--- src/rtl/keypad_digit_loader_if.sv ---
// ---------------------------------------------------------------------------
// keypad_digit_loader_if
// Bundles the encoder-facing inputs and the cook-time outputs of the keypad
// digit loader.
//   master : drives enable_, clear, bcd_in, data_valid; observes the digits
//   slave  : the loader itself (consumes the inputs, drives the outputs)
// Signals:
//   enable_     active-low block enable
//   clear       synchronous clear of the entered time
//   bcd_in      digit from the encoder
//   data_valid  encoder data_valid
//   sec_ones, sec_tens, min_ones, min_tens   BCD cook-time digits
//   digit_count digits entered since reset/clear (saturates at 4)
//   key_strobe  one-cycle pulse when a digit is accepted
//   nonzero     any digit non-zero
// ---------------------------------------------------------------------------
interface keypad_digit_loader_if;
    logic       enable_;
    logic       clear;
    logic [3:0] bcd_in;
    logic       data_valid;
    logic [3:0] sec_ones;
    logic [3:0] sec_tens;
    logic [3:0] min_ones;
    logic [3:0] min_tens;
    logic [2:0] digit_count;
    logic       key_strobe;
    logic       nonzero;

    modport master (
        output enable_, clear, bcd_in, data_valid,
        input  sec_ones, sec_tens, min_ones, min_tens,
        input  digit_count, key_strobe, nonzero
    );

    modport slave (
        input  enable_, clear, bcd_in, data_valid,
        output sec_ones, sec_tens, min_ones, min_tens,
        output digit_count, key_strobe, nonzero
    );
endinterface

--- src/rtl/keypad_digit_loader.sv ---
// ---------------------------------------------------------------------------
// keypad_digit_loader
// Debounces keypad digits coming from the BCD encoder and shifts each
// accepted digit (one per physical press) into a 4-digit MM:SS cook-time
// register, entering from the right like a calculator.
//
// Parameters:
//   DEBOUNCE_CYCLES  edges a key must be stable (press) / absent (release)
//                    before it counts; 2..15
//   CNT_W            debounce counter width, must hold DEBOUNCE_CYCLES-1
//
// Ports:
//   clk    rising-edge system clock
//   reset  synchronous active-high reset, overrides everything
//   bus    keypad_digit_loader_if.slave (encoder inputs, digit outputs)
//
// Optional feature (compile-time macro ENTRY_LOCK_EN):
//   defined   : once four digits are entered, further presses are tracked
//               but neither shift nor strobe until clear/reset
//   undefined : later digits keep shifting in, min_tens falls off the end
// ---------------------------------------------------------------------------
module keypad_digit_loader #(
    parameter int DEBOUNCE_CYCLES = 4,
    parameter int CNT_W           = 4
) (
    input  logic                  clk,
    input  logic                  reset,
    keypad_digit_loader_if.slave  bus
);

    typedef enum logic [1:0] {
        IDLE    = 2'd0,
        PRESS   = 2'd1,
        CAPTURE = 2'd2,
        RELEASE = 2'd3
    } state_t;

    // The counter never needs to hold DEBOUNCE_CYCLES itself: the final
    // qualifying edge is recognised while the counter still reads N-1.
    localparam logic [CNT_W-1:0] CNT_LAST = CNT_W'(DEBOUNCE_CYCLES - 1);

    state_t           state_reg;
    logic [CNT_W-1:0] cnt_reg;
    logic [3:0]       cand_reg;
    logic [2:0]       count_reg;
    logic             strobe_reg;

    // digits[0] = sec_ones ... digits[3] = min_tens
    logic [3:0][3:0]  digits;
    logic [3:0][3:0]  shift_src;

    logic             key_match;
    logic             press_done;
    logic             accept_ok;
    logic             load_digit;

    assign key_match  = bus.data_valid && (bus.bcd_in == cand_reg);
    assign press_done = (state_reg == PRESS) && key_match && (cnt_reg == CNT_LAST);

`ifdef ENTRY_LOCK_EN
    assign accept_ok = (count_reg != 3'd4);
`else
    assign accept_ok = 1'b1;
`endif

    // The shift happens on the edge that enters CAPTURE so the new digit is
    // visible in the same cycle as key_strobe. Clear sampled on that same
    // edge wins, so nothing is loaded.
    assign load_digit = !reset && !bus.clear && !bus.enable_ && press_done && accept_ok;

    // Each digit loads its right-hand neighbour; the rightmost loads cand.
    assign shift_src = {digits[2], digits[1], digits[0], cand_reg};

    generate
        for (genvar gi = 0; gi < 4; gi++) begin : g_digit
            logic [3:0] digit_reg;

            always_ff @(posedge clk) begin
                if (reset || bus.clear) begin
                    digit_reg <= 4'd0;
                end else if (load_digit) begin
                    digit_reg <= shift_src[gi];
                end
            end

            assign digits[gi] = digit_reg;
        end
    endgenerate

    always_ff @(posedge clk) begin
        if (reset) begin
            state_reg  <= IDLE;
            cnt_reg    <= '0;
            cand_reg   <= 4'd0;
            count_reg  <= 3'd0;
            strobe_reg <= 1'b0;
        end else if (bus.clear) begin
            // The key that may still be down must be released first.
            state_reg  <= RELEASE;
            cnt_reg    <= '0;
            count_reg  <= 3'd0;
            strobe_reg <= 1'b0;
        end else if (bus.enable_) begin
            state_reg  <= IDLE;
            cnt_reg    <= '0;
            strobe_reg <= 1'b0;
        end else begin
            strobe_reg <= 1'b0;
            case (state_reg)
                IDLE: begin
                    if (bus.data_valid && (bus.bcd_in <= 4'd9)) begin
                        state_reg <= PRESS;
                        cand_reg  <= bus.bcd_in;
                        cnt_reg   <= CNT_W'(1);
                    end
                end
                PRESS: begin
                    if (key_match) begin
                        if (cnt_reg == CNT_LAST) begin
                            state_reg  <= CAPTURE;
                            cnt_reg    <= '0;
                            strobe_reg <= accept_ok;
                            if (accept_ok && (count_reg != 3'd4)) begin
                                count_reg <= count_reg + 3'd1;
                            end
                        end else begin
                            cnt_reg <= cnt_reg + 1'b1;
                        end
                    end else begin
                        state_reg <= IDLE;
                        cnt_reg   <= '0;
                    end
                end
                CAPTURE: begin
                    state_reg <= RELEASE;
                    cnt_reg   <= '0;
                end
                RELEASE: begin
                    if (bus.data_valid) begin
                        cnt_reg <= '0;
                    end else if (cnt_reg == CNT_LAST) begin
                        state_reg <= IDLE;
                        cnt_reg   <= '0;
                    end else begin
                        cnt_reg <= cnt_reg + 1'b1;
                    end
                end
                default: begin
                    state_reg <= IDLE;
                    cnt_reg   <= '0;
                end
            endcase
        end
    end

    assign bus.sec_ones    = digits[0];
    assign bus.sec_tens    = digits[1];
    assign bus.min_ones    = digits[2];
    assign bus.min_tens    = digits[3];
    assign bus.digit_count = count_reg;
    assign bus.key_strobe  = strobe_reg;
    assign bus.nonzero     = |digits;

endmodule

--- src/flat_wrapper.sv ---
// flat-port wrapper written by rule: the top's interface ports become plain ports
module keypad_digit_loader_flat 
#(
    parameter int DEBOUNCE_CYCLES = 4,
    parameter int CNT_W           = 4
)
  (clk, reset, bus_enable_, bus_clear, bus_bcd_in, bus_data_valid, bus_sec_ones, bus_sec_tens, bus_min_ones, bus_min_tens, bus_digit_count, bus_key_strobe, bus_nonzero);
  keypad_digit_loader_if bus_i ();
  input  logic clk;
  input  logic reset;
  input wire logic [$bits(bus_i.enable_)-1:0] bus_enable_;
  input wire logic [$bits(bus_i.clear)-1:0] bus_clear;
  input wire logic [$bits(bus_i.bcd_in)-1:0] bus_bcd_in;
  input wire logic [$bits(bus_i.data_valid)-1:0] bus_data_valid;
  output wire logic [$bits(bus_i.sec_ones)-1:0] bus_sec_ones;
  output wire logic [$bits(bus_i.sec_tens)-1:0] bus_sec_tens;
  output wire logic [$bits(bus_i.min_ones)-1:0] bus_min_ones;
  output wire logic [$bits(bus_i.min_tens)-1:0] bus_min_tens;
  output wire logic [$bits(bus_i.digit_count)-1:0] bus_digit_count;
  output wire logic [$bits(bus_i.key_strobe)-1:0] bus_key_strobe;
  output wire logic [$bits(bus_i.nonzero)-1:0] bus_nonzero;
  assign bus_i.enable_ = bus_enable_;
  assign bus_i.clear = bus_clear;
  assign bus_i.bcd_in = bus_bcd_in;
  assign bus_i.data_valid = bus_data_valid;
  assign bus_sec_ones = bus_i.sec_ones;
  assign bus_sec_tens = bus_i.sec_tens;
  assign bus_min_ones = bus_i.min_ones;
  assign bus_min_tens = bus_i.min_tens;
  assign bus_digit_count = bus_i.digit_count;
  assign bus_key_strobe = bus_i.key_strobe;
  assign bus_nonzero = bus_i.nonzero;
  keypad_digit_loader #(.DEBOUNCE_CYCLES(DEBOUNCE_CYCLES), .CNT_W(CNT_W)) u_core (.clk(clk), .reset(reset), .bus(bus_i));
endmodule
--- config.mk ---
export PLATFORM = ihp-sg13g2
export DESIGN_NAME = keypad_digit_loader_flat
export DESIGN_NICKNAME = d
export VERILOG_FILES = /design/src/rtl/keypad_digit_loader_if.sv /design/src/rtl/keypad_digit_loader.sv /design/src/flat_wrapper.sv
export SDC_FILE = /design/constraint.sdc
export NUM_CORES = 1
export LEC_CHECK = 0
export BUFFER_PORTS_ARGS = -buffer_cell sg13g2_buf_4
export CORE_UTILIZATION = 45
export CTS_CLUSTER_SIZE = 8
export DETAILED_ROUTE_END_ITERATION = 8
export PLACE_DENSITY = 0.7
export SLEW_MARGIN = 30
export SYNTH_ARGS = -nofsm -noshare
export SYNTH_HDL_FRONTEND = slang
export SYNTH_SLANG_ARGS = --single-unit
--- constraint.sdc ---
create_clock -name clk -period 1.1 [get_ports clk]
set_clock_uncertainty 0.1 [all_clocks]
set_input_delay 0.11 -clock clk [delete_from_list [all_inputs] [get_ports clk]]
set_output_delay 0.11 -clock clk [all_outputs]
set_load 0.005 [all_outputs]
---- Word-level counts from Yosys, hierarchy flattened ----
Cells that the tools add are included.
storage, ports and cells
  register bits after elaboration ......... 30
  input bits .............................. 9
  output and inout port bits .............. 21
  word-level logic and storage cells ...... 60
cells by class
  add/subtract/negate cells ............... 2
  order comparisons ....................... 1
  equal/unequal tests ..................... 11
  muxes and demuxes ....................... 14
  bitwise gates (word level) .............. 4
  reductions and logical operators ........ 19
operators with widths
  operator             number
  $mux 4               4
  $pmux 4 s4           1
  $reduce_or 16->1     1
  $mux 2               7
  $ne 4x3->1 const B   2
  $pmux 2 s4           1
  $reduce_and 4->1     2
  $logic_and 1x1->1    7
  $ne 5x5->1 const B   1
  $reduce_and 5->1     1
  $reduce_or 5->1      1
  $add 4x1->4 const B  1
  $eq 2x2->1 const B   2
  $eq 4x2->1 const B   1
  $eq 4x4->1           1
  $le 4x4->1 const B   1
  $ne 4x4->1 const B   1
  $not 1->1            4
  $add 3x1->3 const B  1
  $logic_not 1->1      3
  $ne 3x3->1 const B   1
  $reduce_or 3->1      1
  $eq 2x1->1 const B   1
  $logic_not 2->1      1
  4 further kinds      4

---- Depth between registers and ports, before layout ----
Gate-level depths: netlist of run 1.
  depth after elaboration ................. 6
  mapped depth ............................ 7
  gate-level depth less buffers ........... 5

---- Worst setup path before layout of run 1 ----
OpenSTA, ideal clock, no wires.
  kind .................................... flip-flop to flip-flop
  start ................................... reg u_core.state_reg[1]
  end ..................................... reg u_core.cand_reg[1]
  setup time .............................. 119 ps
  arrival ................................. 928 ps
  data required time ...................... 881 ps
  path slack .............................. -47 ps
  cell stages (with the launch flop) ...... 7
  path buffers ............................ 1
  clock period less this slack ............ 1147 ps
  cells stage by stage .................... dfrbpq_1 > buf_16 > or2_2 > nor3_2 > nand3_1 > mux2_1 > nor2b_1
on the way
  cells in the longest elaborated chain, start to end .. 2
ends and longest elaborated chain
  what                               line                        text
  from (decl)                        keypad_digit_loader.sv:42   state_t state_reg;
  from (signal assigned)             keypad_digit_loader.sv:92   state_reg <= IDLE;
  from (signal assigned)             keypad_digit_loader.sv:99   state_reg <= RELEASE;
  from (signal assigned)             keypad_digit_loader.sv:104  state_reg <= IDLE;
  $logic_not 2->1                    keypad_digit_loader.sv:109  case (state_reg)
  $reduce_and 4->1 (no source line)  n/a
  to (signal assigned)               keypad_digit_loader.sv:113  cand_reg <= bus.bcd_in;
  to (decl)                          keypad_digit_loader.sv:44   logic [3:0] cand_reg;
Every way passes these cells.
A chain may end at the register's enable or synchronous reset.

---- Worst setup path in the final report of run 1 ----
  start ................................... reg u_core.cand_reg[1]
  end ..................................... reg u_core.count_reg[2] (netlist: u_core.bus.digit_count[2])
on the way
  cells in the longest elaborated chain, start to end .. 3
ends and longest elaborated chain
  what                               line                        text
  $eq 4x4->1                         keypad_digit_loader.sv:57   assign key_match = bus.data_valid && (bus.bcd_in == cand_reg);
  $logic_and 1x1->1                  keypad_digit_loader.sv:57
  $reduce_and 5->1 (no source line)  n/a
  to (signal assigned)               keypad_digit_loader.sv:124  count_reg <= count_reg + 3'd1;
  to (decl)                          keypad_digit_loader.sv:45   logic [2:0] count_reg;
Every way passes these cells.

==> results.md, run 1 <==
- Synth top area share: 0.512
- Net switching power: 0.000345 W
- Max-fanout violation count: 0
- Largest cells by area after synthesis: dfrbpq_1 51%, o21ai_1 7.3%, nand2_1 5.1%, mux2_1 3.8%, nand2b_1 3.5%
- Slew HR: 0.932
- Sequential Power Share: 0.663
- WHS Endpoint: u_core.cand_reg[3]$_SDFFE_PP0P_
- I/O Buffers: 29
- Top-count cell post-synth: dfrbpq_1
- CP required: 1100 ps
- # H-tree levels: 3
- Placed Cells: about 250
- CTS tree: built
- Reg2reg end: u_core.bus.digit_count[2]$_SDFFE_PP0P_
- WL/cell: 19.1 um
- WL final: 5180 um
- Die H: 115 um
- Root Buffer Master: buf_4
- Hold Fails Final Rpt: 0
- Part of the power in combinational logic: 0.058
- Cell taking the most area after synthesis: dfrbpq_1
- Clk Latency, worst-skew pair: 220 ps
- FF-to-FF Start: u_core.cand_reg[1]$_SDFFE_PP0P_
- Total track usage: 0.0591
- Synth unique cells: 27
- Setup TNS: -34.1 ps
- Slowest-stage cell, CP: dfrbpq_2
- Row count: 20
- Util after Layout: 0.671
- Seq/Total Area, Yosys: 0.512
- Period utilisation layout: 1.02
- HPWL Detailed: 4120 um
- Ys flop type: dfrbpq_1
- Post-route ant nets: 0
- Tapcell Cnt: 0
- FF+latch count, synth: 30
- Number of global-route vias before repair: 1449
- Die W: 115 um
- Endpoints failing setup: 2
- Clock Path Buffers: 2
- Share of layout cells above drive strength 1: 0.273
- Fin worst setup slack: -20.8 ps
- Max IR drop VDD: 5.81 mV
- FF-to-FF path depth: 6
- Post-synthesis area per instance: 17.4 um2
- Hold Path Origin: reset
- CP max FO: 4
- Clock Power Share: 0.280
- Fill count: 309
- Area delta synth->final: 39.9%
- DR DRC count: 0
- Switching Share: 0.153
- Worst slew pin tran: 169 ps
- Final Max Tran Viols: 0
- Pin count of the biggest net entering global routing: 9
- Peak per-stage delay on the critical path: 190 ps
- P_int: 0.00190 W
- Mapped Area: 0.00287 mm2
- Outcome: finished with violations
- Via/cell ratio: 5.11
- Startpoint Class: register
- CP Class: reg -> reg
- CTS sink count: 30
- Register-to-register setup slack: -20 ps
- Starting DRC count in detailed routing: 63
- Post-place setup slack: -83.1 ps
- Initial antenna violation count: 0
- Power Density: around 560 mW/mm2
- Unrepaired setup endpoints after global routing: yes
- Yosys Warn Count: 1
- Ports: 30
- Via total after detailed routing: 1385
- Final min period: 1120 ps
- TritonRoute pass-1 iters: 4
- Diode count: 0
- Crit-path cells: xor2_1, nor3_2, nand4_1, buf_1, o21ai_1, a21oi_1
- Critical Path AT: 1120 ps
- Overall power: 0.00225 W
- Cells after synthesis: 165
- Initial Util: 0.479
- Non-Filler Instances: 271
- Die area: 0.0132 mm2
- Hold Crit Class: in -> reg
- Placeable core region: 0.00599 mm2
- GPL Wtd Cong: 0.484
- Synth cell count leaders: 30 x dfrbpq_1, 23 x o21ai_1, 20 x nand2_1, 11 x nand2b_1, 9 x nand3_1
- Fmax: 892 MHz
- Fin nets: 275
- Max cap viols: 0
- Failing checks: setup timing
- Inserted Clock Buffers: 9
- Hold-fix buffers at CTS: 0
- First-pass GRT wire length: 8480 um
- Worst-path clk slew: 40 ps
- Static Leakage: 148 nW
- Gr ovfl total: 0
- Hold Crit Depth: 3
- CP Capture Type: register
[what timing repair did]
| item | 4_1_cts | 5_1_grt |
|---|---|---|
| endpoints found under the setup margin | 27 | 29 |
| setup buffers | 6 | 1 |
| pin swaps | 8 | 11 |
| endpoints found under the hold margin | 0 | 0 |
| resized for setup | 5 | 14 |
[power by group through the flow]
stage | registers (W) | clock network [W] | logic, W
2_1_floorplan | 0.00151 | 0 | 0.0000706
3_3_place_gp | 0.00151 | 0 | 0.000113
3_5_place_dp | 0.00151 | 0 | 0.000115
4_1_cts | 0.00149 | 0.000652 | 0.000124
5_1_grt | 0.00149 | 0.000700 | 0.000143
6_report | 0.00149 | 0.000629 | 0.000130
[layout make-up]
class | instances | area [um2] | share of cell area
clock buffer | 14 | 167 | 0.0416
clock inverter | 2 | 10.9 | 0.00271
inverter | 3 | 18.1 | 0.00452
multi-input combinational | 124 | 1320 | 0.329
sequential | 30 | 1480 | 0.368
tie | 30 | 218 | 0.0542
timing repair buffer | 68 | 804 | 0.200
[logic make-up (layout without fill, tap and decap cells)]
family | Yosys count | count (layout) | synth area share
compound gates | 35 | 35 | 0.116
simple gates | 75 | 75 | 0.245
xor+xnor | 7 | 7 | 0.0354
flops | 30 | 30 | 0.512
buf+inv | 10 | 87 | 0.0442
other cells | 1 | 30 | 0.00253
mux | 7 | 7 | 0.0449
[worst max-delay path by stage]
stage,start,endpoint,slack [ps]
3_3_place_gp,bus_enable_,u_core.bus.min_tens[3]$_SDFFE_PP0P_,-60
6_report,u_core.cand_reg[1]$_SDFFE_PP0P_,u_core.bus.digit_count[2]$_SDFFE_PP0P_,-20
2_1_floorplan,u_core.state_reg[1]$_SDFFE_PP0P_,u_core.cand_reg[1]$_SDFFE_PP0P_,-20
3_5_place_dp,bus_enable_,u_core.bus.min_tens[3]$_SDFFE_PP0P_,-80
5_1_grt,u_core.cand_reg[1]$_SDFFE_PP0P_,u_core.bus.digit_count[2]$_SDFFE_PP0P_,-110
4_1_cts,u_core.cnt_reg[2]$_SDFFE_PP0P_,u_core.bus.digit_count[2]$_SDFFE_PP0P_,-30
[through the flow]
| step | instance area [um2] | hold WS [ps] |
|---|---|---|
| floorplan | 3080 | 62.8 |
| global placement | 3690 | 195 |
| detailed placement | 3690 | 199 |
| CTS | 3950 | 32.6 |
| global route | 4020 | 36.1 |
| finish | 4020 | 46.2 |
[layer usage]
metal / share of wire / vias to the layer above / wire (um) / GRT usage
Metal2: 0.55 / 594 / 2830 / 0.150
Metal4: 0.013 / 2 / 69 / 0
Metal1: - / 770 / - / -
Metal3: 0.44 / 19 / 2280 / 0.0928
Metal5: 0.00058 / - / 3 / 0
[critical path, delay by kind of cell, from the launching register on]
kind	cells	cell delay [ps]
flip-flops	1	190
AND/OR/NAND/NOR	2	320
buffers and inverters	1	120
AO/OA/AOI/OAI	2	170
XOR/XNOR	1	110
[placed cells by master, fill, tap and decap left out, types with 2 or more instances in the layout]
| master | instances |
|---|---|
| a21oi_2 | 2 |
| a21oi_1 | 6 |
| and2_1 | 4 |
| nand4_1 | 3 |
| o21ai_1 | 23 |
| buf_2 | 7 |
| nor3_2 | 2 |
| nand3_1 | 9 |
| inv_1 | 4 |
| buf_4 | 41 |
| or2_1 | 4 |
| mux2_1 | 6 |
| buf_8 | 4 |
| nor4_2 | 5 |
| nand2_1 | 19 |
| a21o_1 | 4 |
| xnor2_1 | 4 |
| buf_1 | 30 |
| dfrbpq_2 | 5 |
| or2_2 | 2 |
| or3_1 | 2 |
| xor2_1 | 3 |
| tiehi | 30 |
| nand2b_1 | 11 |
| nor2_1 | 4 |
| nor2b_1 | 5 |
| dfrbpq_1 | 25 |
(Power assumes the default switching activity.)
==> run 2, diff against run 1 <==
--- a/config.mk
+++ b/config.mk
@@ -6,10 +6,10 @@
 export NUM_CORES = 1
 export LEC_CHECK = 0
 export BUFFER_PORTS_ARGS = -buffer_cell sg13g2_buf_4
-export CORE_UTILIZATION = 45
+export CORE_UTILIZATION = 50
 export CTS_CLUSTER_SIZE = 8
 export DETAILED_ROUTE_END_ITERATION = 8
-export PLACE_DENSITY = 0.7
+export PLACE_DENSITY = 0.74
 export SLEW_MARGIN = 30
 export SYNTH_ARGS = -nofsm -noshare
 export SYNTH_HDL_FRONTEND = slang
==> run 2 against run 1 <==
The run still ends with setup timing unresolved. Non-clock buffer count rose by 6. Critical endpoint unchanged. Largest cell class unchanged. Global-route usage rose by 0.39 points. Sequential share of layout area fell by 0.15 points.
==> results.md, run 2 (synthesis results as in run 1) <==
- Tapcell Cnt: 0
- Total track usage: 0.0630
- Pin count of the biggest net entering global routing: 9
- Hold Fails Final Rpt: 0
- First-pass GRT wire length: 8510 um
- Starting DRC count in detailed routing: 61
- Number of global-route vias before repair: 1479
- Leading cell type in the layout, fill and taps excluded: buf_4
- Power Density: 555 mW/mm2
- WHS Endpoint: u_core.cand_reg[1]$_SDFFE_PP0P_
- HPWL Detailed: about 4000 um
- Period utilisation layout: 1.10
- Via total after detailed routing: 1408
- WL final: 5170 um
- FF-to-FF Start: u_core.cand_reg[3]$_SDFFE_PP0P_
- Hold_ws: 50.4 ps
- Area delta synth->final: 41.2%
- Unrepaired setup endpoints after global routing: yes
- CP max FO: 4
- FF-to-FF path depth: 7
- Initial Util: 0.530
- Via/cell ratio: ~5.1
- CTS sink count: 30
- Fin nets: 281
- CP Class: reg -> reg
- Die W: 111 um
- Grt Metal2 use: 0.162
- Fill count: about 260
- Max-fanout violation count: 0
- Fin worst setup slack: -111 ps
- Register area: 0.00149 mm2
- Util after Layout: 0.749
- # H-tree levels: 3
- Critical Path AT: between 1000 and 1500 ps
- Static Leakage: between 100 and 150 nW
- Post-place setup slack: -83.7 ps
- Gr ovfl total: 0
- Die H: approximately 110 um
- Hold-fix buffers at CTS: 0
- Die area: roughly 0.012 mm2
- Startpoint Class: register
- Register-to-register setup slack: -110 ps
- Placeable core region: 0.00541 mm2
- Final Max Tran Viols: 0
- Max cap viols: 0
- Hold Crit Depth: 3
- Slew HR: 0.934
- Row count: 19
- Worst-path clk slew: 40 ps
- CP Capture Type: register
- Root Buffer Master: buf_4
- Commonest cells after routing, fill and taps aside: 40 x buf_4, 39 x buf_1, 30 x tiehi
- Metal4 WL post-DR: 70 um
- Ports: 30
- Diode count: 0
- Routing usage on Metal4: 0.00118
- Clock Path Buffers: 2
- Share of layout cells above drive strength 1: 0.274
- Metal2 Routed Length: roughly 2800 um
- Clk Latency, worst-skew pair: between 200 and 250 ps
- Post-route ant nets: 0
- Initial antenna violation count: 0
- Inserted Clock Buffers: 9
- GPL Wtd Cong: 0.471
- Worst slew pin tran: 167 ps
- Hold Path Origin: reset
- Metal3 Usage GRT: 0.0974
- CTS tree: built
- Busiest grt layer: Metal2
- Fmax: about 830 MHz
- I/O Buffers: 29
- Endpoints failing setup: 23
- DR DRC count: 0
- CP required: 1090 ps
- Detail Route Metal3 WL: 2280 um
- Outcome: finished with violations
- Final min period: around 1200 ps
- Reg2reg end: u_core.bus.digit_count[2]$_SDFFE_PP0P_
- Area of the multi-input gates: 0.00133 mm2
- Max IR drop VDD: ~18 mV
- Hold Crit Class: in -> reg
- Failing checks: setup timing
- TritonRoute pass-1 iters: 4
- WL/cell: about 19 um
==> run 2: changes by cell type in the layout (fill, tap and decap cells not counted), sizes merged <==
cell,before,now
buf,82,88
==> run 2: per-stage QoR <==
stage | total power, W | cells | area, um2 | setup TNS [ps]
final | 0.00225 | 277 | 4050 | -1740
after global routing | 0.00235 | 277 | 4050 | -3830
after CTS | 0.00226 | 275 | 3950 | -1170
after detailed placement | 0.00162 | 252 | 3700 | -1160
after global placement | 0.00162 | 252 | 3700 | -529
after floorplan | 0.00158 | 194 | 3080 | -86.3
==> run 2: worst max-delay path, cell delays in order (launching register included) <==
cell	delay, ps
dfrbpq_2	190
xor2_1	100
nor3_2	180
buf_1	110
nand4_1	90
buf_2	110
or3_1	140
a21oi_2	60
==> run 2: per-layer routing <==
metal / part of all wire / vias to the layer above
Metal1: - / 788
Metal2: 0.55 / 605
Metal3: 0.44 / 15
Metal4: 0.014 / 0
Metal5: 0 / -
==> run 2: worst max path at each step <==
stage,endpoint,startpoint,slack [ps],depth (start not counted)
4_1_cts,u_core.bus.sec_tens[3]$_SDFFE_PP0P_,u_core.cand_reg[1]$_SDFFE_PP0P_,-70,7
3_3_place_gp,u_core.bus.sec_ones[2]$_SDFFE_PP0P_,u_core.cnt_reg[1]$_SDFFE_PP0P_,-40,7
6_report,u_core.bus.digit_count[2]$_SDFFE_PP0P_,u_core.cand_reg[3]$_SDFFE_PP0P_,-110,7
2_1_floorplan,u_core.cand_reg[1]$_SDFFE_PP0P_,u_core.state_reg[1]$_SDFFE_PP0P_,-20,6
3_5_place_dp,u_core.bus.sec_ones[1]$_SDFFE_PP0P_,u_core.cnt_reg[1]$_SDFFE_PP0P_,-80,7
5_1_grt,u_core.bus.digit_count[2]$_SDFFE_PP0P_,u_core.cand_reg[3]$_SDFFE_PP0P_,-190,7
==> run 2: timing repair <==
item,CTS,global route
setup buffers,7,3
pin swaps,14,16
resized for setup,6,17
endpoints found under the setup margin,27,31
==> run 2: cell type report <==
cell class | count | area share
Clock buffer | 14 | 0.0412
Clock inverter | 2 | 0.00269
Inverter | 3 | 0.00448
Multi-Input combinational cell | 124 | 0.328
Sequential cell | 30 | 0.367
Tie cell | 30 | 0.0537
Timing Repair Buffer | 74 | 0.203
==> run 2: power by group <==
group          switching, W  internal, W
combinational     0.0000649    0.0000588
sequential       0.00000597      0.00149
clock              0.000279     0.000355
==> run 3, diff against run 2 <==
==> constraint.sdc (replaced) <==
create_clock -name clk -period 1.1 [get_ports clk]
set_clock_uncertainty 0.1 [all_clocks]
set_input_delay 0.165 -clock clk [delete_from_list [all_inputs] [get_ports clk]]
set_output_delay 0.165 -clock clk [all_outputs]
set_load 0.005 [all_outputs]
==> run 3 against run 2 <==
The run still ends with setup timing unresolved. Total power decreased by 0.12%. Non-clock buffer count increased by 3. Setup slack improved by 29 ps. Critical path type unchanged. Count of clock-buffer cells in the layout unchanged. Sequential share of layout area decreased by 0.20 points.
==> results.md, run 3 (synthesis results as in run 1) <==
- Critical Path AT: 1160 ps
- CP Class: reg -> reg
- Number of global-route vias before repair: 1501
- # H-tree levels: 3
- Final Max Tran Viols: 0
- First-pass GRT wire length: 8810 um
- Metal3 Usage GRT: 0.100
- Outcome: finished with violations
- Hold Crit Class: in -> reg
- CTS tree: built
- Root Buffer Master: buf_4
- Fmax: 847 MHz
- Static Leakage: 111 nW
- CTS sink count: 30
- CP Buf/Inv Count: 3
- Placement Cell Area: between 0.003 and 0.004 mm2
- Gr ovfl total: 0
- Die W: 111 um
- Grt Metal2 use: 0.168
- Area delta synth->final: 42.3%
- Pin count of the biggest net entering global routing: 9
- Row count: 19
- WL/cell: a little under 20 um
- Post-route ant nets: 0
- Hold Fails Final Rpt: 0
- Delay-heaviest family, CP: simple AND/OR/NAND/NOR gates
- Max cap viols: 0
- Max IR drop VDD: 5.05 mV
- Diode count: 0
- HPWL Detailed: between 4000 and 5000 um
- CP Capture Type: register
- GPL Wtd Cong: 0.475
- Via/cell ratio: 5.09
- Total track usage: 0.0650
- Endpoints failing setup: 21
- CP required: 1080 ps
- Period utilisation layout: 1.07
- Unrepaired setup endpoints after global routing: yes
- I/O Buffers: 29
- Inserted Clock Buffers: 9
- Final min period: 1180 ps
- Design Area, Final: 0.00408 mm2
- Routing usage on Metal4: 0
- Starting DRC count in detailed routing: 65
- Die H: 111 um
- Startpoint Class: register
- Share of layout cells above drive strength 1: 0.282
- Fin worst setup slack: -81.3 ps
- Clk Latency, worst-skew pair: 220 ps
- Placeable core region: 0.00541 mm2
- Failing checks: setup timing
- Ports: 30
- Via total after detailed routing: 1424
- Commonest cells after routing, fill and taps aside: 40 x buf_4, 40 x buf_1, 30 x tiehi
- Util after Layout: 0.755
- WL final: approximately 5400 um
- DR DRC count: 0
- Initial Util: 0.530
- Fin nets: approximately 280
- Initial antenna violation count: 0
- Worst-path clk slew: 40 ps
- TritonRoute pass-1 iters: 4
- Peak per-stage delay on the critical path: 180 ps
- Power Density: 550 mW/mm2
- CP max FO: 8
- Slowest-stage cell, CP: dfrbpq_2
- Clock Path Buffers: 2
- Slew HR: 0.923
- Worst slew pin tran: 194 ps
- Die area: 0.0123 mm2
- Crit-path cells: or2_1, buf_2, nor4_2, nand3_1, buf_4, buf_8, o21ai_1
- Busiest grt layer: Metal2
- Max-fanout violation count: 0
- Tapcell Cnt: 0
-- run 3: cell types whose count changed in the layout (fill, tap and decap cells not counted) --
cell      previous run  this run
nor4_2               6         5
and2_2               0         1
a21oi_1              7         6
dfrbpq_1            21        19
a21oi_2              1         2
nor2b_1              4         6
nor2b_2              2         0
buf_8                3         4
and2_1               5         4
dfrbpq_2             9        11
buf_1               39        40
nor4_1               0         1
buf_2                6         7
-- run 3: per-layer routing --
layer	vias to the layer above	share of wire	routed length, um
Metal5	-	0	0
Metal4	0	0.016	87
Metal2	618	0.55	2950
Metal1	784	-	-
Metal3	22	0.44	2350
-- run 3: worst min-delay path, stage by stage --
cell	delay [ps]
buf_4	60
mux2_1	110
nor2b_1	70
-- run 3: power by group --
group / internal, W / total, W / switching (W)
clock network: 0.000355 / 0.000630 / 0.000275
logic: 0.0000592 / 0.000125 / 0.0000659
registers: 0.00149 / 0.00149 / 0.00000508
-- run 3: path summary, 6_finish.rpt --
check                                      startpoint                                  end  slack [ps]  cells after the start
hold / removal                          bus_bcd_in[2]      u_core.cand_reg[2]$_SDFFE_PP0P_         120                      3
hold reg to reg   u_core.bus.min_tens[1]$_SDFFE_PP0P_  u_core.bus.min_tens[1]$_SDFFE_PP0P_         210                      2
setup reg to reg       u_core.cnt_reg[2]$_SDFFE_PP0P_  u_core.bus.sec_tens[3]$_SDFFE_PP0P_         -80                      7
setup / recovery       u_core.cnt_reg[2]$_SDFFE_PP0P_  u_core.bus.sec_tens[3]$_SDFFE_PP0P_         -80                      7
-- run 3: through the flow --
| step | hold WS, ps | total power, W | TNS (ps) | instances | worst slack (ps) |
|---|---|---|---|---|---|
| 2_1_floorplan | 118 | 0.00158 | -86.3 | 194 | -21.6 |
| 3_3_place_gp | 193 | 0.00162 | -1430 | 254 | -89.4 |
| 3_5_place_dp | 192 | 0.00162 | -1680 | 254 | -106 |
| 4_1_cts | 109 | 0.00226 | -465 | 277 | -48.5 |
| 5_1_grt | 112 | 0.00234 | -2780 | 280 | -144 |
| 6_report | 120 | 0.00225 | -1070 | 280 | -81.3 |
-- run 3: cell type report --
cell class | count | area (um2)
multi-input cells | 124 | 1320
clock buffers | 14 | 167
inverters | 3 | 18.1
clock inverters | 2 | 10.9
flip-flops and latches | 30 | 1490
tie cells | 30 | 218
fillers | 247 | 1330
repair buffers | 77 | 862
-- run 3: what timing repair did --
| item | CTS | global route |
|---|---|---|
| setup buffers | 8 | 5 |
| pin swaps | 23 | 12 |
| gates resized for setup | 14 | 12 |
| hold buffers | 0 | 0 |
| setup endpoints to repair | 27 | 31 |
